The PDK used here is ASAP7 with modified .lib files: the timing, capacitance and power values were changed, while the .lef, .gds and wire RC files are unchanged. All results below are for the modified .lib, and differ from what the original PDK gives.

File: src/rtl/serial_pkg.sv
// rtl/serial_pkg.sv - shared types and limits for the serial sum deserializer
package serial_pkg;

    typedef enum logic [1:0] {
        IDLE  = 2'd0,
        SHIFT = 2'd1,
        HOLD  = 2'd2
    } state_t;

    localparam int WIDTH_MIN = 2;
    localparam int WIDTH_MAX = 32;

endpackage

File: src/rtl/bit_counter.sv
// rtl/bit_counter.sv - bit position counter: load-to-1, increment, terminal at WIDTH-1
module bit_counter #(
    parameter int WIDTH = 8
) (
    input  logic                     clk,
    input  logic                     rst_n,
    input  logic                     clr,
    input  logic                     load,
    input  logic                     inc,
    output logic [$clog2(WIDTH)-1:0] count,
    output logic                     terminal
);

    localparam int CW = $clog2(WIDTH);

    assign terminal = (count == CW'(WIDTH - 1));

    // Saturates at the terminal value so the count can never wrap.
    always_ff @(posedge clk or negedge rst_n) begin
        if (!rst_n) begin
            count <= '0;
        end else if (clr) begin
            count <= '0;
        end else if (load) begin
            count <= CW'(1);
        end else if (inc && !terminal) begin
            count <= count + 1'b1;
        end
    end

endmodule

File: src/rtl/serial_sum_deserializer.sv
// rtl/serial_sum_deserializer.sv - collects LSB-first sum bits into a word plus carry
module serial_sum_deserializer
    import serial_pkg::*;
#(
    parameter int WIDTH = 8
) (
    input  logic             clk,
    input  logic             reset,
    input  logic             bit_valid,
    input  logic             start,
    input  logic             s_in,
    input  logic             cout_in,
    output logic [WIDTH-1:0] word_out,
    output logic             carry_out,
    output logic             word_valid,
    input  logic             word_ready,
    output logic             busy,
    output logic             frame_err,
    output logic             overrun,
    input  logic             err_clr
);

    localparam int CW = $clog2(WIDTH);

    state_t           state, state_nxt;
    logic [WIDTH-1:0] shreg;
    logic [WIDTH-1:0] full_word;
    logic [CW-1:0]    count;
    logic             terminal;
    logic             take_first, take_next, complete;
    logic             set_ferr, set_ovr;

    bit_counter #(.WIDTH(WIDTH)) u_bit_counter (
        .clk      (clk),
        .rst_n    (reset),
        .clr      (complete),
        .load     (take_first),
        .inc      (take_next),
        .count    (count),
        .terminal (terminal)
    );

    // Shift register with the incoming bit merged at the current position.
    always_comb begin
        full_word        = shreg;
        full_word[count] = s_in;
    end

    always_ff @(posedge clk or negedge reset) begin
        if (!reset) begin
            state <= IDLE;
        end else begin
            state <= state_nxt;
        end
    end

    always_comb begin
        state_nxt  = state;
        take_first = 1'b0;
        take_next  = 1'b0;
        complete   = 1'b0;
        set_ferr   = 1'b0;
        set_ovr    = 1'b0;
        case (state)
            IDLE: begin
                if (bit_valid && start) begin
                    take_first = 1'b1;
                    state_nxt  = SHIFT;
                end
            end
            SHIFT: begin
                if (bit_valid) begin
                    if (start) begin
                        set_ferr   = 1'b1;
                        take_first = 1'b1;
                    end else if (terminal) begin
                        complete  = 1'b1;
                        state_nxt = HOLD;
                    end else begin
                        take_next = 1'b1;
                    end
                end
            end
            HOLD: begin
                // Handshake cycle may also carry bit 0 of the next word.
                if (word_ready) begin
                    if (bit_valid && start) begin
                        take_first = 1'b1;
                        state_nxt  = SHIFT;
                    end else begin
                        state_nxt = IDLE;
                    end
                end else if (bit_valid) begin
                    set_ovr = 1'b1;
                end
            end
            default: state_nxt = IDLE;
        endcase
    end

    always_ff @(posedge clk or negedge reset) begin
        if (!reset) begin
            shreg     <= '0;
            word_out  <= '0;
            carry_out <= 1'b0;
            frame_err <= 1'b0;
            overrun   <= 1'b0;
        end else begin
            if (take_first) begin
                shreg <= {{(WIDTH-1){1'b0}}, s_in};
            end else if (take_next) begin
                shreg <= full_word;
            end
            if (complete) begin
                word_out  <= full_word;
                carry_out <= cout_in;
            end
            // A same-cycle setting event takes priority over the clear.
            if (set_ferr) begin
                frame_err <= 1'b1;
            end else if (err_clr) begin
                frame_err <= 1'b0;
            end
            if (set_ovr) begin
                overrun <= 1'b1;
            end else if (err_clr) begin
                overrun <= 1'b0;
            end
        end
    end

    assign busy       = (state == SHIFT);
    assign word_valid = (state == HOLD);

endmodule

File: config.mk
export PLATFORM = asap7
export DESIGN_NAME = serial_sum_deserializer
export DESIGN_NICKNAME = d
export VERILOG_FILES = /design/src/rtl/serial_pkg.sv /design/src/rtl/bit_counter.sv /design/src/rtl/serial_sum_deserializer.sv
export SDC_FILE = /design/constraint.sdc
export NUM_CORES = 1
export LEC_CHECK = 0
export BUFFER_PORTS_ARGS = -buffer_cell BUFx4_ASAP7_75t_R
export CAP_MARGIN = 20
export CORE_UTILIZATION = 25
export CORNER = TC
export CTS_CLUSTER_SIZE = 25
export DETAILED_ROUTE_END_ITERATION = 6
export GPL_TIMING_DRIVEN = 0
export PLACE_DENSITY = 0.5
export SLEW_MARGIN = 20
export SYNTH_ARGS = -nofsm -noshare
export SYNTH_HDL_FRONTEND = slang
export SYNTH_HIERARCHICAL = 1
export SYNTH_MINIMUM_KEEP_SIZE = 0
export SYNTH_SLANG_ARGS = --single-unit
export TC_NLDM_LIB_FILES = /design/modified/asap7sc7p5t_AO_RVT_TT_nldm_211120.lib /design/modified/asap7sc7p5t_INVBUF_RVT_TT_nldm_220122.lib /design/modified/asap7sc7p5t_OA_RVT_TT_nldm_211120.lib /design/modified/asap7sc7p5t_SIMPLE_RVT_TT_nldm_211120.lib /design/modified/asap7sc7p5t_SEQ_RVT_TT_nldm_220123.lib
File: constraint.sdc
# times in ps, capacitances in fF
create_clock -name clk -period 1180 [get_ports clk]
set_input_delay 177 -clock clk [delete_from_list [all_inputs] [get_ports clk]]
set_output_delay 177 -clock clk [all_outputs]
set_load 2 [all_outputs]
File: asap7_excerpts/config.mk
# Some lines of asap7/config.mk
# A value set with ?= is a default, which the design's own settings replace.
export DONT_USE_CELLS          = *x1p*_ASAP7* *xp*_ASAP7*
export DONT_USE_CELLS          += SDF* ICG*
export PLACE_DENSITY ?= 0.60
export MIN_ROUTING_LAYER       ?= M2
export MIN_CLK_ROUTING_LAYER   ?= M4
export MAX_ROUTING_LAYER       ?= M7
File: asap7_excerpts/tech.lef
# Some lines of asap7/lef/asap7_tech_1x_201209.lef
LAYER M2
  TYPE ROUTING ;
  DIRECTION HORIZONTAL ;
  WIDTH 0.018 ;
  PITCH 0.045 0.036 ;
END M2
LAYER M3
  TYPE ROUTING ;
  DIRECTION VERTICAL ;
  PITCH 0.036 ;
  WIDTH 0.018 ;
END M3
LAYER M4
  TYPE ROUTING ;
  DIRECTION HORIZONTAL ;
  PITCH 0.048 ;
  WIDTH 0.024 ;
END M4
LAYER M5
  TYPE ROUTING ;
  DIRECTION VERTICAL ;
  PITCH 0.048 ;
  WIDTH 0.024 ;
END M5
LAYER M6
  TYPE ROUTING ;
  DIRECTION HORIZONTAL ;
  PITCH 0.064 ;
  WIDTH 0.032 ;
END M6
LAYER M7
  TYPE ROUTING ;
  DIRECTION VERTICAL ;
  PITCH 0.064 ;
  WIDTH 0.032 ;
  TYPE ROUTING ;
  DIRECTION VERTICAL ;
END M7
# Some lines of asap7/lef/asap7sc7p5t_28_R_1x_220121a.lef
SITE asap7sc7p5t
  CLASS CORE ;
  SIZE 0.054 BY 0.270 ;
END asap7sc7p5t
File: asap7_excerpts/setRC.tcl
# Some lines of asap7/setRC.tcl
# kohm/um and fF/um, for estimates until the routed wires are extracted.
set_layer_rc -layer M2 -resistance 4.62311E-02 -capacitance 1.84542E-01
set_layer_rc -layer M3 -resistance 3.63251E-02 -capacitance 1.53955E-01
set_layer_rc -layer M4 -resistance 2.03083E-02 -capacitance 1.89434E-01
set_layer_rc -layer M5 -resistance 1.93005E-02 -capacitance 1.71593E-01
set_layer_rc -layer M6 -resistance 1.18619E-02 -capacitance 1.76146E-01
set_layer_rc -layer M7 -resistance 1.25311E-02 -capacitance 1.47030E-01
set_wire_rc -signal -resistance 3.23151E-02 -capacitance 1.73323E-01
set_wire_rc -clock -resistance 5.13971E-02 -capacitance 1.44549E-01
File: asap7_excerpts/modified/cells.lib
/* modified .lib: these are not the original PDK's values */
/* An excerpt, not the whole library; the values are the modified ones that the flow read. Cells:
   for some kinds of gate, the type with the most instances after synthesis (run 1). Some cells of
   the worst setup path after layout (run 1) are included. Some of that path's arcs have their delay
   table, with only the index points near the path's slews and loads. Further tables are examples,
   with their first few index points only. Units and nominal conditions, the same in each file, are
   given once. Everything else is left out. */
/* /design/modified/asap7sc7p5t_AO_RVT_TT_nldm_211120.lib (modified) */
library (asap7sc7p5t_AO_RVT_TT_nldm_211120) {
  delay_model : table_lookup;
  capacitive_load_unit (1,ff);
  leakage_power_unit : "1pW";
  time_unit : "1ps";
  voltage_unit : "1V";
  nom_voltage : 0.7;
  lu_table_template (delay_template_7x7_x1) {
    variable_1 : input_net_transition;
    variable_2 : total_output_net_capacitance;
  }
  cell (AO21x1_ASAP7_75t_R) {
    area : 0.08748;
    leakage_power () {
      value : 61.8798;
    }
    pin (Y) {
      direction : output;
      function : "(A1 * A2) + (B)";
      max_capacitance : 46.08;
      timing () {
        related_pin : "A1";
        timing_sense : positive_unate;
        timing_type : combinational;
        cell_rise (delay_template_7x7_x1) {
          index_1 ("5, 10, 20");
          index_2 ("0.72, 1.44");
          values ( \
            "14.1359, 16.9105", \
            "15.0752, 17.8484", \
            "16.8006, 19.5767" \
          );
        }
      }
    }
    pin (A1) {
      direction : input;
      capacitance : 0.650549;
      rise_capacitance : 0.650549;
      fall_capacitance : 0.64055;
    }
    pin (A2) {
      direction : input;
      capacitance : 0.666923;
      rise_capacitance : 0.666923;
      fall_capacitance : 0.666444;
    }
    pin (B) {
      direction : input;
      capacitance : 0.667762;
      rise_capacitance : 0.660477;
      fall_capacitance : 0.667762;
    }
  }
}
/* /design/modified/asap7sc7p5t_INVBUF_RVT_TT_nldm_220122.lib (modified) */
library (asap7sc7p5t_INVBUF_RVT_TT_nldm_211120) {
  lu_table_template (delay_template_7x7_x1) {
    variable_1 : input_net_transition;
    variable_2 : total_output_net_capacitance;
  }
  cell (BUFx2_ASAP7_75t_R) {
    area : 0.0729;
    leakage_power () {
      value : 122.783;
    }
    pin (Y) {
      direction : output;
      function : "A";
      max_capacitance : 92.16;
    }
    pin (A) {
      direction : input;
      capacitance : 0.470166;
      rise_capacitance : 0.470166;
      fall_capacitance : 0.470122;
    }
  }
  cell (BUFx4_ASAP7_75t_R) {
    area : 0.10206;
    pin (Y) {
      direction : output;
      function : "A";
      max_capacitance : 184.32;
      timing () {
        related_pin : "A";
        timing_sense : positive_unate;
        timing_type : combinational;
        cell_fall (delay_template_7x7_x1) {
          index_1 ("10, 20, 40");
          index_2 ("2.88, 5.76, 11.52");
          values ( \
            "41.2833, 46.6486, 55.4389", \
            "46.5793, 51.9631, 60.7576", \
            "57.5892, 62.9663, 71.7454" \
          );
        }
      }
    }
    pin (A) {
      direction : input;
      capacitance : 0.474101;
      rise_capacitance : 0.474101;
      fall_capacitance : 0.473963;
    }
  }
  cell (INVx1_ASAP7_75t_R) {
    area : 0.04374;
    leakage_power () {
      value : 41.9502;
    }
    pin (Y) {
      direction : output;
      function : "!A";
      max_capacitance : 46.08;
      timing () {
        related_pin : "A";
        timing_sense : negative_unate;
        timing_type : combinational;
        cell_fall (delay_template_7x7_x1) {
          index_1 ("40, 80");
          index_2 ("2.88, 5.76");
          values ( \
            "34.1706, 48.7181", \
            "46.1433, 65.5281" \
          );
        }
      }
    }
    pin (A) {
      direction : input;
      capacitance : 0.644725;
      rise_capacitance : 0.644725;
      fall_capacitance : 0.644433;
    }
  }
}
/* /design/modified/asap7sc7p5t_OA_RVT_TT_nldm_211120.lib (modified) */
library (asap7sc7p5t_OA_RVT_TT_nldm_211120) {
  lu_table_template (delay_template_7x7_x1) {
    variable_1 : input_net_transition;
    variable_2 : total_output_net_capacitance;
  }
  power_lut_template (power_template_7x7_x1) {
    variable_1 : input_transition_time;
    variable_2 : total_output_net_capacitance;
  }
  cell (OAI22x1_ASAP7_75t_R) {
    area : 0.1458;
    leakage_power () {
      value : 93.2503;
    }
    pin (Y) {
      direction : output;
      function : "(!A1 * !A2) + (!B1 * !B2)";
      max_capacitance : 46.08;
      timing () {
        related_pin : "A1";
        timing_sense : negative_unate;
        timing_type : combinational;
        cell_rise (delay_template_7x7_x1) {
          index_1 ("5, 10, 20");
          index_2 ("0.72, 1.44");
          values ( \
            "11.4598, 14.7404", \
            "12.8423, 16.1326", \
            "15.3764, 18.9673" \
          );
        }
      }
      internal_power () {
        related_pin : "B2";
        when : "(!A1 * A2 * !B1)";
        rise_power (power_template_7x7_x1) {
          index_1 ("5, 10");
          index_2 ("0.72, 1.44");
          values ( \
            "0.321619, 0.322321", \
            "0.316528, 0.316651" \
          );
        }
      }
    }
    pin (A1) {
      direction : input;
      capacitance : 1.00605;
      rise_capacitance : 0.990967;
      fall_capacitance : 1.00605;
    }
    pin (A2) {
      direction : input;
      capacitance : 1.13571;
      rise_capacitance : 1.13571;
      fall_capacitance : 1.13391;
    }
    pin (B1) {
      direction : input;
      capacitance : 0.920023;
      rise_capacitance : 0.918445;
      fall_capacitance : 0.920023;
    }
    pin (B2) {
      direction : input;
      capacitance : 1.05448;
      rise_capacitance : 1.05448;
      fall_capacitance : 1.03992;
    }
  }
}
/* /design/modified/asap7sc7p5t_SIMPLE_RVT_TT_nldm_211120.lib (modified) */
library (asap7sc7p5t_SIMPLE_RVT_TT_nldm_211120) {
  lu_table_template (delay_template_7x7_x1) {
    variable_1 : input_net_transition;
    variable_2 : total_output_net_capacitance;
  }
  power_lut_template (power_template_7x7_x1) {
    variable_1 : input_transition_time;
    variable_2 : total_output_net_capacitance;
  }
  cell (AND2x2_ASAP7_75t_R) {
    area : 0.08748;
    leakage_power () {
      value : 79.3866;
    }
    pin (Y) {
      direction : output;
      function : "(A * B)";
      max_capacitance : 92.16;
      timing () {
        related_pin : "A";
        timing_sense : positive_unate;
        timing_type : combinational;
        cell_fall (delay_template_7x7_x1) {
          index_1 ("40, 80, 160");
          index_2 ("1.44, 2.88");
          values ( \
            "43.9225, 48.3085", \
            "57.5532, 62.2628", \
            "76.7536, 81.9663" \
          );
        }
      }
      internal_power () {
        related_pin : "B";
        rise_power (power_template_7x7_x1) {
          index_1 ("5, 10");
          index_2 ("1.44, 2.88");
          values ( \
            "0.19786, 0.206817", \
            "0.194038, 0.202897" \
          );
        }
      }
    }
    pin (A) {
      direction : input;
      capacitance : 0.633157;
      rise_capacitance : 0.633157;
      fall_capacitance : 0.615835;
    }
    pin (B) {
      direction : input;
      capacitance : 0.689482;
      rise_capacitance : 0.689093;
      fall_capacitance : 0.689482;
    }
  }
  cell (NAND2x1_ASAP7_75t_R) {
    area : 0.08748;
    leakage_power () {
      value : 64.7772;
    }
    pin (Y) {
      direction : output;
      function : "(!A) + (!B)";
      max_capacitance : 46.08;
      timing () {
        related_pin : "A";
        timing_sense : negative_unate;
        timing_type : combinational;
        cell_rise (delay_template_7x7_x1) {
          index_1 ("5, 10");
          index_2 ("0.72, 1.44, 2.88");
          values ( \
            "9.96202, 12.8076, 18.3579", \
            "11.6088, 14.5478, 20.0796" \
          );
        }
      }
    }
    pin (A) {
      direction : input;
      capacitance : 1.12881;
      rise_capacitance : 1.12881;
      fall_capacitance : 1.08753;
    }
    pin (B) {
      direction : input;
      capacitance : 1.12898;
      rise_capacitance : 1.12728;
      fall_capacitance : 1.12898;
    }
  }
  cell (NOR2x1_ASAP7_75t_R) {
    area : 0.08748;
    leakage_power () {
      value : 70.574;
    }
    pin (Y) {
      direction : output;
      function : "(!A * !B)";
      max_capacitance : 46.08;
      timing () {
        related_pin : "A";
        timing_sense : negative_unate;
        timing_type : combinational;
        cell_rise (delay_template_7x7_x1) {
          index_1 ("5, 10, 20");
          index_2 ("0.72, 1.44");
          values ( \
            "12.4398, 16.2004", \
            "14.4552, 18.2454", \
            "17.655, 21.8725" \
          );
        }
      }
    }
    pin (A) {
      direction : input;
      capacitance : 1.23167;
      rise_capacitance : 1.1854;
      fall_capacitance : 1.23167;
    }
    pin (B) {
      direction : input;
      capacitance : 1.25113;
      rise_capacitance : 1.25113;
      fall_capacitance : 1.24809;
    }
  }
  cell (OR3x1_ASAP7_75t_R) {
    area : 0.08748;
    leakage_power () {
      value : 71.1263;
    }
    pin (Y) {
      direction : output;
      function : "(A) + (B) + (C)";
      max_capacitance : 46.08;
      timing () {
        related_pin : "A";
        timing_sense : positive_unate;
        timing_type : combinational;
        cell_rise (delay_template_7x7_x1) {
          index_1 ("5, 10");
          index_2 ("0.72, 1.44");
          values ( \
            "17.1631, 21.1108", \
            "19.3247, 23.265" \
          );
        }
      }
    }
    pin (A) {
      direction : input;
      capacitance : 0.591509;
      rise_capacitance : 0.591509;
      fall_capacitance : 0.589412;
    }
    pin (B) {
      direction : input;
      capacitance : 0.553062;
      rise_capacitance : 0.541743;
      fall_capacitance : 0.553062;
    }
    pin (C) {
      direction : input;
      capacitance : 0.553348;
      rise_capacitance : 0.540973;
      fall_capacitance : 0.553348;
    }
  }
  cell (TIEHIx1_ASAP7_75t_R) {
    area : 0.04374;
    leakage_power () {
      value : 0.517331;
    }
    pin (H) {
      direction : output;
      function : "1";
    }
  }
}
/* /design/modified/asap7sc7p5t_SEQ_RVT_TT_nldm_220123.lib (modified) */
library (asap7sc7p5t_SEQ_RVT_TT_nldm_220123) {
  lu_table_template (delay_template_7x7) {
    variable_1 : input_net_transition;
    variable_2 : total_output_net_capacitance;
  }
  power_lut_template (passive_power_template_7x1) {
    variable_1 : input_transition_time;
  }
  cell (DFFASRHQNx1_ASAP7_75t_R) {
    area : 0.37908;
    leakage_power () {
      value : 138.506;
    }
    pin (QN) {
      direction : output;
      function : "IQN";
      max_capacitance : 46.08;
      timing () {
        related_pin : "CLK";
        timing_sense : non_unate;
        timing_type : rising_edge;
        cell_rise (delay_template_7x7) {
          index_1 ("40, 80");
          index_2 ("1.44, 2.88, 5.76");
          values ( \
            "77.8725, 87.7749, 104.139", \
            "87.0394, 96.9418, 113.306" \
          );
        }
      }
    }
    pin (CLK) {
      direction : input;
      capacitance : 0.611027;
      rise_capacitance : 0.611027;
      fall_capacitance : 0.608647;
      internal_power () {
        when : "(!D * !RESETN * !SETN * !QN)";
        rise_power (passive_power_template_7x1) {
          index_1 ("5, 10, 20");
          values ( \
            "0.20026, 0.198081, 0.194421" \
          );
        }
      }
    }
    pin (D) {
      direction : input;
      capacitance : 0.741416;
      rise_capacitance : 0.741416;
      fall_capacitance : 0.737557;
    }
    pin (RESETN) {
      direction : input;
      capacitance : 0.976523;
      rise_capacitance : 0.976523;
      fall_capacitance : 0.973268;
    }
    pin (SETN) {
      direction : input;
      capacitance : 1.42487;
      rise_capacitance : 1.42196;
      fall_capacitance : 1.42487;
    }
    ff (IQN,IQNN) {
      clear : "!SETN";
      clocked_on : "CLK";
      next_state : "!D";
      preset : "!RESETN";
    }
  }
}
(results with the modified .lib)
### After elaboration in Yosys (flattened, before gate mapping)

Cells that the tools add are included.

* register bits after elaboration: 24
* bits of input ports: 8
* output and inout port bits: 13
* word-level logic and storage cells: 63

* add/sub/neg operators: 1
* magnitude comparators: 2
* equality and inequality tests: 8
* muxes and demuxes: 35
* reduce and logical (&&, ||, !) cells: 10

Operators with widths (count)
* $mux W1: 21
* $mux W8: 2
* $mux W2: 5
* $mux W3: 3
* $bwmux W8: 1
* $ne A2 B2 Y1 const B: 3
* $pmux W2 S3: 1
* $reduce_bool A2 Y1: 3
* $reduce_and A5 Y1: 1
* $lt A3 B4 Y1 const B: 1
* $ne A2 B1 Y1 const B: 2
* $add A3 B1 Y3 const B: 1
* $demux W1 S3: 1
* $eq A3 B3 Y1 const B: 1
* $ge A3 B1 Y1 const B: 1
* $logic_and A1 B1 Y1: 3
* $pmux W1 S3: 1
* $reduce_bool A3 Y1: 1
* $eq A2 B1 Y1 const B: 1
* $eq A2 B2 Y1 const B: 1
* $logic_not A2 Y1: 1
* $logic_not A1 Y1: 1

### Depth between registers and ports, before layout

Gate-level depths: netlist (run 1).

* depth after elaboration: 9
* mapped depth: 8

### Cells and area by module

The synthesis (run 1) kept the hierarchy.

By module, submodules not included
* serial_sum_deserializer: times used 1, cells an instance 121, area an instance 17.219 sq um
* bit_counter: times used 1, cells an instance 22, area an instance 2.741 sq um

### Least setup slack after synthesis (run 1)

OpenSTA, ideal clock, no wires.

* path type: input to register
* start point: input port bit_valid
* end point: register u_bit_counter.count[1]
* data arrival time: 423.6 ps
* setup slack: 746.2 ps
* stages on the path: 7
* buffers on the path: 1
* cell sequence: INVx2 -> OR5x2 -> BUFx6f -> INVx3 -> INVx1 -> OR4x2 -> AND4x2

RTL lines
* start: declaration: RTL line serial_sum_deserializer.sv:9 `input logic bit_valid,`
* $mux W1: RTL line serial_sum_deserializer.sv:72 `if (bit_valid) begin`
* $mux W1: RTL line serial_sum_deserializer.sv:64 `case (state)`
* net take_next: RTL line serial_sum_deserializer.sv:30 `logic take_first, take_next, complete;`
* $logic_and A1 B1 Y1: RTL line bit_counter.sv:26 `end else if (inc && !terminal) begin`
* $reduce_bool A3 Y1 (no line)
* end signal: assignment: RTL line bit_counter.sv:27 `count <= count + 1'b1;`
* end: declaration: RTL line bit_counter.sv:10 `output logic [$clog2(WIDTH)-1:0] count,`

The timed path passes the listed nets, and every way through them passes these cells.
A chain may end at the register's enable or synchronous reset.

### Final worst setup path (run 1)

* start point: register state[0]
* end point: output port busy

* longest elaborated chain between the ends: 1

Ends and longest elaborated chain
* start: declaration: RTL line serial_sum_deserializer.sv:25 `state_t state, state_nxt;`
* start signal: assignment: RTL line serial_sum_deserializer.sv:53 `state <= state_nxt;`
* $eq A2 B1 Y1: RTL line serial_sum_deserializer.sv:132 `assign busy = (state == SHIFT);`
* end: declaration: RTL line serial_sum_deserializer.sv:17 `output logic busy,`

No other way between the ends.

### Use of the excerpt's cells after synthesis (run 1)

Instances and area
* DFFASRHQNx1: count 24, area of all instances 9.098 sq um
* INVx1: count 22, area of all instances 0.962 sq um
* AND2x2: count 13, area of all instances 1.137 sq um
* AO21x1: count 11, area of all instances 0.962 sq um
* OAI22x1: count 8, area of all instances 1.166 sq um
* NAND2x1: count 6, area of all instances 0.525 sq um
* OR3x1: count 6, area of all instances 0.525 sq um
* BUFx2: count 5, area of all instances 0.364 sq um
* NOR2x1: count 2, area of all instances 0.175 sq um
* TIEHIx1: count 2, area of all instances 0.087 sq um
* other types (20): count 44, area of all instances 4.957 sq um
* total: count 143, area of all instances 19.960 sq um

### Slew, load and delay along the final worst setup path (run 1)

Extracted parasitics: loads include the wires, and delays are computed at the effective capacitance, not at the whole load.

* path type: register to output
* clock arrival at the launching flip-flop: 80.1 ps

Arcs
* DFFASRHQNx1: timing arc CLK to QN, edges rise to rise, wire delay to the input 0.0 ps, slew at the input 74.3 ps, fanout 5, load 3.55 fF, arc delay 99.2 ps
* INVx1: timing arc A to Y, edges rise to fall, wire delay to the input 0.3 ps, slew at the input 53.2 ps, fanout 5, load 3.40 fF, arc delay 40.9 ps
* AND2x2: timing arc A to Y, edges fall to fall, wire delay to the input 0.3 ps, slew at the input 48.8 ps, fanout 1, load 0.56 fF, arc delay 44.2 ps
* BUFx4: timing arc A to Y, edges fall to fall, wire delay to the input 0.0 ps, slew at the input 13.1 ps, fanout 1, load 2.14 fF, arc delay 41.5 ps

* data arrival time: 306.8 ps
* data required time: 1003.0 ps
* setup slack: 696.2 ps

(results with the modified .lib)
==> flow_summary.yaml, run 1 <==
detailed_routing:
  viasPerCell: 5.336
  via_count: 1350
  drt_pass1_iterations: 2
  avgRoutedWirePerCell_um: 1.387
  drtIter0Drc: 37
  routed_wl_um: 351
  ant_nets: 0
  drc: 0
place:
  gp_congestion: 0.5137
  pre_cts_slack_ps: 691.8
  post_dp_cell_area_um2: 24.83
  dpl.hpwl_um: 257
  io_buffers: 20
pwr:
  p_total_uw: 92.51
  vdd_drop_max_v: 0.0007765
  cellLeakagePower_uw: 0.01286
  powerDensity_nw_per_um2: 3685
die:
  die_h_um: 10.94
  die_x_um: 10.94
  fp-row-count: 32
  io_pins: 21
  initial_core_util_pct: 26.09
  placeableCoreArea_um2: 76.52
  dieArea_um2: 119.6
critical_path:
  cp-start-kind: "flip-flop"
  crit_fanout: 5
  end_kind: "output pin"
  worstReg2RegEnd: "u_bit_counter/count[2]"
  worst-r2r-setup-slack_ps: 745
  ff2ff_path_depth: 8
  cpPeakStageDelay_ps: 99
  critPathArrivalTime_ps: 307
  cp_slowest_cell: "DFFASRHQNx1"
  worstSetupPathType: "flip-flop to output pin"
  r2r_start: "u_bit_counter/count[1]"
  path_cells: "INVx1, AND2x2, BUFx4"
  worstPathRequired_ps: 1003
grt:
  grt.busiest_layer: "M2"
  grt_usage_pct: 3.789
  grt_use_m3_pct: 7.441
  grt_pass1_vias: 1322
  grt_util_m2_pct: 8.768
  grt_max_degree: 25
  use_m4_pct: 1.562
  grt_pass1_wl_um: 593
  gr-total-overflow: 0
clocking:
  clockBufferDepth: 2
  postCtsHoldBufs: 0
  cts_tree: "built"
  cts_resized: 0
  insertion_delay_ps: 81
  h-tree-depth: 1
  postCtsSetupRepairBufs: 0
  numCtsBuffers: 3
  clock-sinks: 24
  root_buffer: "BUFx2"
  cts.clk_slew.worst_paths_ps: 74
timing:
  min_period_ps: 483.8
  period_share_pct: 41.00
  worst_pin_slew_ps: 107.5
  tns_ps: 0
  setup_violations: 0
  rsz0062_at_grt: "false"
  fin_ws_ps: 696.2
  fin_skew_ps: 8.990
  timing.fmax_mhz: 2067
  max_slew_margin_pct: 66.40
  slew_violations: 0
  hold_violations: 0
layout:
  drive_above_1_share_pct: 33.86
  nets: 198
  final_util_pct: 32.81
  areaGrowthSynthToFinish_pct: 25.79
  layout_common_cells: "DFFASRHQNx1 (24), TIEHIx1 (24), INVx1 (22)"
  fillers: 393
  final_area_um2: 25.11
  antenna_cells: 0
logic_synthesis:
  synth_top_area_share_pct: 45.58
  synthArstFlopShare_pct: 100.0
  syn_area_per_cell_um2: 0.1396
  yosys.area.top_type: "DFFASRHQNx1"
  ys_ff_latch: 24
  synth.yosys.seq_area_share_pct: 45.58
  ys.flop_type: "DFFASRHQNx1"
  yosysWarnings: 33
  netlist_instances: 143
  ys_types: 30
  synth_area_leaders: "DFFASRHQNx1 (46%), OAI22x1 (5.8%), AND2x2 (5.7%)"
  synth_area_um2: 19.96
worst_hold_path:
  hold_path.class: "flip-flop to flip-flop"
  whs_endpoint: "word_out[0]"
  min_path_cells: 1
  hp-start: "word_out[0]"
flow_run:
  maxCapViolCount: 0
status:
  status: "complete, no violations"
[cells by family after synthesis]
family / synth area share, %
AOI/OAI and AO/OA: 21.11
buffers and inverters: 12.34
DFF: 45.58
other: 0.4383
and+or+nand+nor: 20.53
[metrics by stage]
step,cells,hold slack [ps]
2_1_floorplan,165,63.78
3_3_place_gp,249,65.29
3_5_place_dp,249,65.87
4_1_cts,253,61.68
5_1_grt,253,64.03
6_report,253,61.01
[cell type report]
type                    count  area, µm²  share of cell area, %
well taps                  64      1.866                  7.433
clock inverters             1    0.05832                 0.2323
multi-input cells          80      8.311                  33.10
repair buffers             20      2.041                  8.130
plain buffers               8     0.9185                  3.659
clock buffers               3     0.2187                 0.8711
flip-flops and latches     24      9.098                  36.24
inverters                  29      1.545                  6.156
tie cells                  24      1.050                  4.181
[per-layer routing]
layer / vias to the layer above / wire, µm
M5: 0 / 7
M2: 748 / 154
M4: 12 / 20
M1: 540 / -
M3: 50 / 169
M7: - / 0
M6: 0 / 0
[flip-flops by register name, indices dropped and copies added, names as in the netlist]
name	count
u_bit_counter/count	3
state	2
frame_err	1
word_out	8
shreg	8
overrun	1
carry_out	1
[worst max-delay path: cells and delay by family, from the launching register on]
family	cells	cell delay, ps
buffers and inverters	2	82
and+or+nand+nor	1	44
DFF	1	99
[synth_stat cells, types with 2 or more instances]
cell	n
NOR2x1	2
AO32x1	2
OA21x2	4
AND3x1	6
NAND2x1	6
AND4x1	3
OA211x2	2
BUFx2	5
AOI21x1	8
OR3x1	6
INVx3	2
OR5x2	2
OAI22x1	8
AND2x2	13
TIEHIx1	2
BUFx6f	2
DFFASRHQNx1	24
INVx1	22
AO21x1	11
INVx4	3
[worst max path at each step]
stage                          from                     end  slack (ps)  cells after the start
after floorplan           bit_valid  u_bit_counter/count[1]         746                      7
final                      state[0]                    busy         696                      3
after CTS                  state[0]                    busy         694                      3
after global routing       state[0]                    busy         682                      3
after global placement    bit_valid  u_bit_counter/count[1]         691                      8
after detailed placement  bit_valid  u_bit_counter/count[1]         692                      8
[where the power goes]
part / internal [µW] / leakage (µW) / switching (µW)
Combinational: 22.3 / 0.0107 / 28.4
Sequential: 24.0 / 0.00198 / 6.77
Clock: 1.98 / 0.000226 / 9.01
No activity file was read; power rests on OpenSTA's default activity.
==> inputs of run 2 (changes only) <==
--- a/config.mk
+++ b/config.mk
@@ -5,6 +5,7 @@
 export SDC_FILE = /design/constraint.sdc
 export NUM_CORES = 1
 export LEC_CHECK = 0
+export ABC_AREA = 1
 export BUFFER_PORTS_ARGS = -buffer_cell BUFx4_ASAP7_75t_R
 export CAP_MARGIN = 20
 export CORE_UTILIZATION = 25
==> constraint.sdc (replaced) <==
# times in ps, capacitances in fF
create_clock -name clk -period 470 [get_ports clk]
set_input_delay 70.5 -clock clk [delete_from_list [all_inputs] [get_ports clk]]
set_output_delay 70.5 -clock clk [all_outputs]
set_load 2 [all_outputs]
(results with the modified .lib)
==> flow_summary.yaml, run 2 <==
timing:
  period_share_pct: 93.14
  max_slew_margin_pct: 54.21
  slew_violations: 0
  rsz0062_at_grt: "false"
  hold_violations: 0
  timing.fmax_mhz: 2284
  setup_violations: 0
  tns_ps: 0
  fin_skew_ps: 10.30
  worst_pin_slew_ps: 146.5
  min_period_ps: 437.8
  fin_ws_ps: 32.24
logic_synthesis:
  ys.flop_type: "DFFASRHQNx1"
  yosysWarnings: 33
  synth.most_common_cell: "NAND2x1"
  syn_area_per_cell_um2: 0.1342
  ys_types: 29
  synth_common_cells: "NAND2x1 (50), INVx1 (31), DFFASRHQNx1 (24)"
  synthArstFlopShare_pct: 100.0
  synth_area_um2: 25.76
  netlist_instances: 192
  synth_top_area_share_pct: 35.31
  ys_ff_latch: 24
  synth_area_leaders: "DFFASRHQNx1 (35%), NAND2x1 (17%), AOI21x1 (6.3%)"
  yosys.area.top_type: "DFFASRHQNx1"
  synth.yosys.seq_area_share_pct: 35.31
clocking:
  clock-sinks: 24
  cts_resized: 0
  h-tree-depth: 1
  insertion_delay_ps: 84
  root_buffer: "BUFx2"
  clockBufferDepth: 2
  cts_tree: "built"
  cts.clk_slew.worst_paths_ps: 80
  postCtsSetupRepairBufs: 0
  numCtsBuffers: 3
detailed_routing:
  m2Wirelength_um: 184
  ant_nets: 0
  drt_pass1_iterations: 2
  viasPerCell: 5.147
  via_count: 1611
  drc: 0
  avgRoutedWirePerCell_um: 1.335
  drtIter0Drc: 11
  routed_wl_um: 418
  dr_wl_m4_um: 22
  wl_m3_um: 201
critical_path:
  r2r_start: "u_bit_counter/count[0]"
  cp_slowest_cell: "DFFASRHQNx1"
  path_cells: "BUFx6f, INVx6, NOR2x2, BUFx4f, BUFx4"
  worst-r2r-setup-slack_ps: 39
  cpPeakStageDelay_ps: 86
  worstPathRequired_ps: 400
  critPathArrivalTime_ps: 367
  crit_fanout: 10
  worstSetupPathType: "flip-flop to output pin"
  cp-startpoint: "state[1]"
  cp-start-kind: "flip-flop"
  end_kind: "output pin"
die:
  dieArea_um2: 147.6
  die_h_um: 12.15
  io_pins: 21
  initial_core_util_pct: 25.54
  placeableCoreArea_um2: 100.9
  fp-row-count: 37
  die_x_um: 12.15
status:
  status: "complete, no violations"
pwr:
  vdd_drop_max_v: 0.002191
  p_total_uw: 255.7
  powerDensity_nw_per_um2: 8185
  cellLeakagePower_uw: 0.01605
grt:
  grt_max_degree: 25
  grt_usage_pct: 3.680
  grt_pass1_vias: 1535
  grt_pass1_wl_um: 711
  gr-total-overflow: 0
layout:
  layout_common_cells: "NAND2x1 (50), INVx1 (31), DFFASRHQNx1 (24), TIEHIx1 (24), BUFx4 (19)"
  final_common_cell: "NAND2x1"
  areaGrowthSynthToFinish_pct: 21.28
  fillers: 525
  antenna_cells: 0
  reg.largest.list: "shreg: 8 flops, word_out: 8 flops, u_bit_counter/count: 3 flops"
  drive_above_1_share_pct: 25.10
  nets: 248
place:
  gp_congestion: 0.4948
  io_buffers: 19
  pre_cts_slack_ps: 42.09
  dpl.hpwl_um: 317.8
worst_hold_path:
  hp-start: "cout_in"
  hold_path.class: "input pin to flip-flop"
flow_run:
  maxCapViolCount: 0
## run 2: cell count changes in the layout (fill, tap and decap cells not counted), moves of 4 or more
cell     previous run  this run
NAND3x1             0         6
OAI22x1             8         0
INVx1              22        31
INVx2               2         6
AND3x1              6         0
NAND2x1             6        50
OAI21x1             0        12
AOI21x1             8        14
AO31x2              0         6
OR3x1               6         1
AND2x2             13         0
## run 2: area by class of cell
| cell class | count | area (µm²) | area share (%) |
|---|---|---|---|
| Inverter | 42 | 2.318 | 7.420 |
| Tie cell | 24 | 1.050 | 3.360 |
| Multi-Input combinational cell | 116 | 13.12 | 42.00 |
| Tap cell | 74 | 2.158 | 6.906 |
| Buffer | 8 | 1.137 | 3.640 |
| Sequential cell | 24 | 9.098 | 29.12 |
| Timing Repair Buffer | 21 | 2.085 | 6.673 |
| Clock buffer | 3 | 0.2187 | 0.7000 |
| Clock inverter | 1 | 0.05832 | 0.1867 |
## run 2: power by group
group / total [µW] / switching (µW) / leakage (µW) / internal (µW)
combinational: 160 / 108 / 0.0139 / 51.4
sequential: 67.8 / 12.0 / 0.00196 / 55.8
clock: 28.4 / 23.4 / 0.000226 / 4.99
total: 256 / 144 / 0.0160 / 112
## run 2: worst max-delay path, delay by kind of cell (launching register included)
family / cells / cell delay [ps]
buf+inv: 4 / 164
flops: 1 / 86
simple gates: 1 / 30
## run 2: path summary, 6_finish.rpt
kind | to | cells after the start
setup reg to reg | u_bit_counter/count[0] | 11
setup / recovery | busy | 5
hold / removal | carry_out | 3
max in group asynchronous | shreg[4] | 2
min in group asynchronous | frame_err | 2
hold reg to reg | word_out[7] | 2
## run 2: logic make-up (layout without fill, tap and decap cells)
family	after synthesis	after routing	share of synthesized area [%]
AND/OR/NAND/NOR	67	67	26.66
AO/OA/AOI/OAI	49	49	24.28
buffers and inverters	50	75	13.41
flip-flops	24	24	35.31
other	2	24	0.3396
## run 2: per-stage QoR
stage	utilization, %	hold WS (ps)	instance area [µm²]	std cells
after floorplan	-	45.95	26.73	214
after global routing	30.97	8.079	31.24	313
after global placement	30.55	75.00	30.82	307
after detailed placement	30.55	75.50	30.82	307
final	30.97	11.59	31.24	313
after CTS	30.97	9.842	31.24	313
## run 2: layer usage
| metal | part of all wire [%] | GRT usage, % | up-vias |
|---|---|---|---|
| M1 | - | - | 663 |
| M2 | 44 | 8.560 | 894 |
| M5 | 2.4 | 1.223 | 0 |
| M4 | 5.3 | 0.9675 | 11 |
| M6 | 0 | 0 | 0 |
| M3 | 48 | 7.225 | 43 |
| M7 | 0 | 0 | - |
## run 2: repair_timing
action	4_1_cts	5_1_grt
endpoints found under the hold margin	17	0
endpoints found under the setup margin	0	0
hold buffers	2	0
==> inputs of run 3 (changes only) <==
--- a/config.mk
+++ b/config.mk
@@ -5,15 +5,16 @@
 export SDC_FILE = /design/constraint.sdc
 export NUM_CORES = 1
 export LEC_CHECK = 0
-export ABC_AREA = 1
+export ABC_AREA = 0
 export BUFFER_PORTS_ARGS = -buffer_cell BUFx4_ASAP7_75t_R
 export CAP_MARGIN = 20
-export CORE_UTILIZATION = 25
+export CORE_UTILIZATION = 35
 export CORNER = TC
 export CTS_CLUSTER_SIZE = 25
 export DETAILED_ROUTE_END_ITERATION = 6
 export GPL_TIMING_DRIVEN = 0
-export PLACE_DENSITY = 0.5
+export PLACE_DENSITY = 0.62
+export RECOVER_POWER = 25
 export SLEW_MARGIN = 20
 export SYNTH_ARGS = -nofsm -noshare
 export SYNTH_HDL_FRONTEND = slang
(results with the modified .lib)
==> flow_summary.yaml, run 3 (synthesized netlist as in run 1, its figures left out) <==
status:
  status: "complete, no violations"
clocking:
  h-tree-depth: 1
  cts.clk_slew.worst_paths_ps: 71
  postCtsSetupRepairBufs: 0
  insertion_delay_ps: 79
  numCtsBuffers: 3
  clockBufferDepth: 2
  cts_tree: "built"
  root_buffer: "BUFx2"
  clock-sinks: 24
pwr:
  switching_share_pct: 47.51
  comb_power_share_pct: 55.2
  p_total_uw: 230.6
  p_seq_share_pct: 33.7
  p_clk_share_pct: 11.1
  powerDensity_nw_per_um2: 9270
  switching_power_uw: 109.5
  intPower_uw: 121.0
  vdd_drop_max_v: 0.001573
  cellLeakagePower_uw: 0.01289
die:
  io_pins: 21
  die_x_um: 9.551
  initial_core_util_pct: 36.48
  placeableCoreArea_um2: 54.72
  fp-row-count: 27
  die_h_um: 9.551
  dieArea_um2: 91.22
timing:
  period_share_pct: 93.63
  hold_violations: 0
  tns_ps: 0
  timing.fmax_mhz: 2272
  rsz0062_at_grt: "false"
  holdWs_ps: 19.53
  slew_violations: 0
  setup_violations: 0
  fin_skew_ps: 8.058
  max_slew_margin_pct: 38.98
  min_period_ps: 440.1
  worst_pin_slew_ps: 195.3
critical_path:
  cp-start-kind: "flip-flop"
  worstPathRequired_ps: 552
  worst-r2r-setup-slack_ps: 30
  end_kind: "flip-flop"
  worstSetupPathType: "flip-flop to flip-flop"
  crit_fanout: 10
  critPathArrivalTime_ps: 522
flow_run:
  maxCapViolCount: 0
layout:
  layout.cells.non_filler: 244
  reg.largest.list: "shreg: 8 flops, word_out: 8 flops, u_bit_counter/count: 3 flops"
  areaGrowthSynthToFinish_pct: 24.62
  regArea_um2: 9.098
  antenna_cells: 0
  drive_above_1_share_pct: 34.21
  fillers: 314
  nets: 200
  multi_input_area_um2: 8.311
  layout_common_cells: "DFFASRHQNx1 (24), TIEHIx1 (24), INVx1 (22)"
grt:
  grt_pass1_vias: 1315
  grt_max_degree: 25
  gr-total-overflow: 0
  grt_usage_pct: 5.016
  grt_pass1_wl_um: 577
detailed_routing:
  drt_pass1_iterations: 3
  drc: 0
  avgRoutedWirePerCell_um: 1.402
  dr_wl_m4_um: 18
  routed_wl_um: 342
  viasPerCell: 5.488
  drtIter0Drc: 25
  m2Wirelength_um: 133
  via_count: 1339
  wl_m3_um: 175
  ant_nets: 0
place:
  gp_congestion: 0.5497
  dp.cells: 239
  dpl.hpwl_um: 256.3
  io_buffers: 20
worst_hold_path:
  hold_path.class: "input pin to flip-flop"
==> run 3: cell type report <==
type	count	area share [%]
Buffer	8	3.693
Tap cell	54	6.331
Clock buffer	3	0.8792
Sequential cell	24	36.58
Timing Repair Buffer	22	8.675
Multi-Input combinational cell	80	33.41
Tie cell	24	4.220
Inverter	29	6.213
==> run 3: metrics by stage <==
stage          cell area (µm²)  setup slack (ps)  util, %
2_1_floorplan            20.92             57.67        -
3_3_place_gp             24.54             40.39    44.84
3_5_place_dp             24.54             36.55    44.84
4_1_cts                  24.76             28.88    45.24
5_1_grt                  24.87             16.30    45.46
6_report                 24.87             29.95    45.46
==> run 3: power groups by stage <==
stage                     logic (µW)  registers (µW)  clock network, µW
after floorplan                  104            77.5                  0
after global placement           127            78.7                  0
after detailed placement         128            79.5                  0
after CTS                        128            77.8               26.6
after global routing             135            79.1               28.2
final                            127            77.6               25.7
==> run 3: path summary, 6_finish.rpt <==
path / start / end / depth (start not counted)
setup / recovery: u_bit_counter/count[0] / u_bit_counter/count[2] / 8
hold / removal: s_in / shreg[0] / 2
setup reg to reg: u_bit_counter/count[0] / u_bit_counter/count[2] / 8
hold reg to reg: word_out[0] / word_out[0] / 1
max in group asynchronous: reset / shreg[1] / 2
min in group asynchronous: reset / word_out[0] / 2
==> run 3: critical path, cell delays in order (launching register included) <==
cell and delay, ps:
DFFASRHQNx1 108, OR3x1 51, INVx1 20, INVx1 23
OR5x2 94, INVx6 35, INVx1 31, OA211x2 53
BUFx6f 28
==> run 3: per-layer routing <==
| metal | vias to the layer above | global-route usage [%] | share of wire, % |
|---|---|---|---|
| M1 | 543 | - | - |
| M2 | 739 | 10.83 | 39 |
| M3 | 42 | 10.09 | 51 |
| M4 | 15 | 1.148 | 5.3 |
| M5 | 0 | 2.399 | 4.1 |
| M6 | 0 | 0 | 0 |
| M7 | - | 0 | 0 |
==> run 3: timing repair <==
action / 4_1_cts / 5_1_grt
resized for setup: 0 / 0
hold endpoints to repair: 0 / 6
hold buffers: 0 / 2
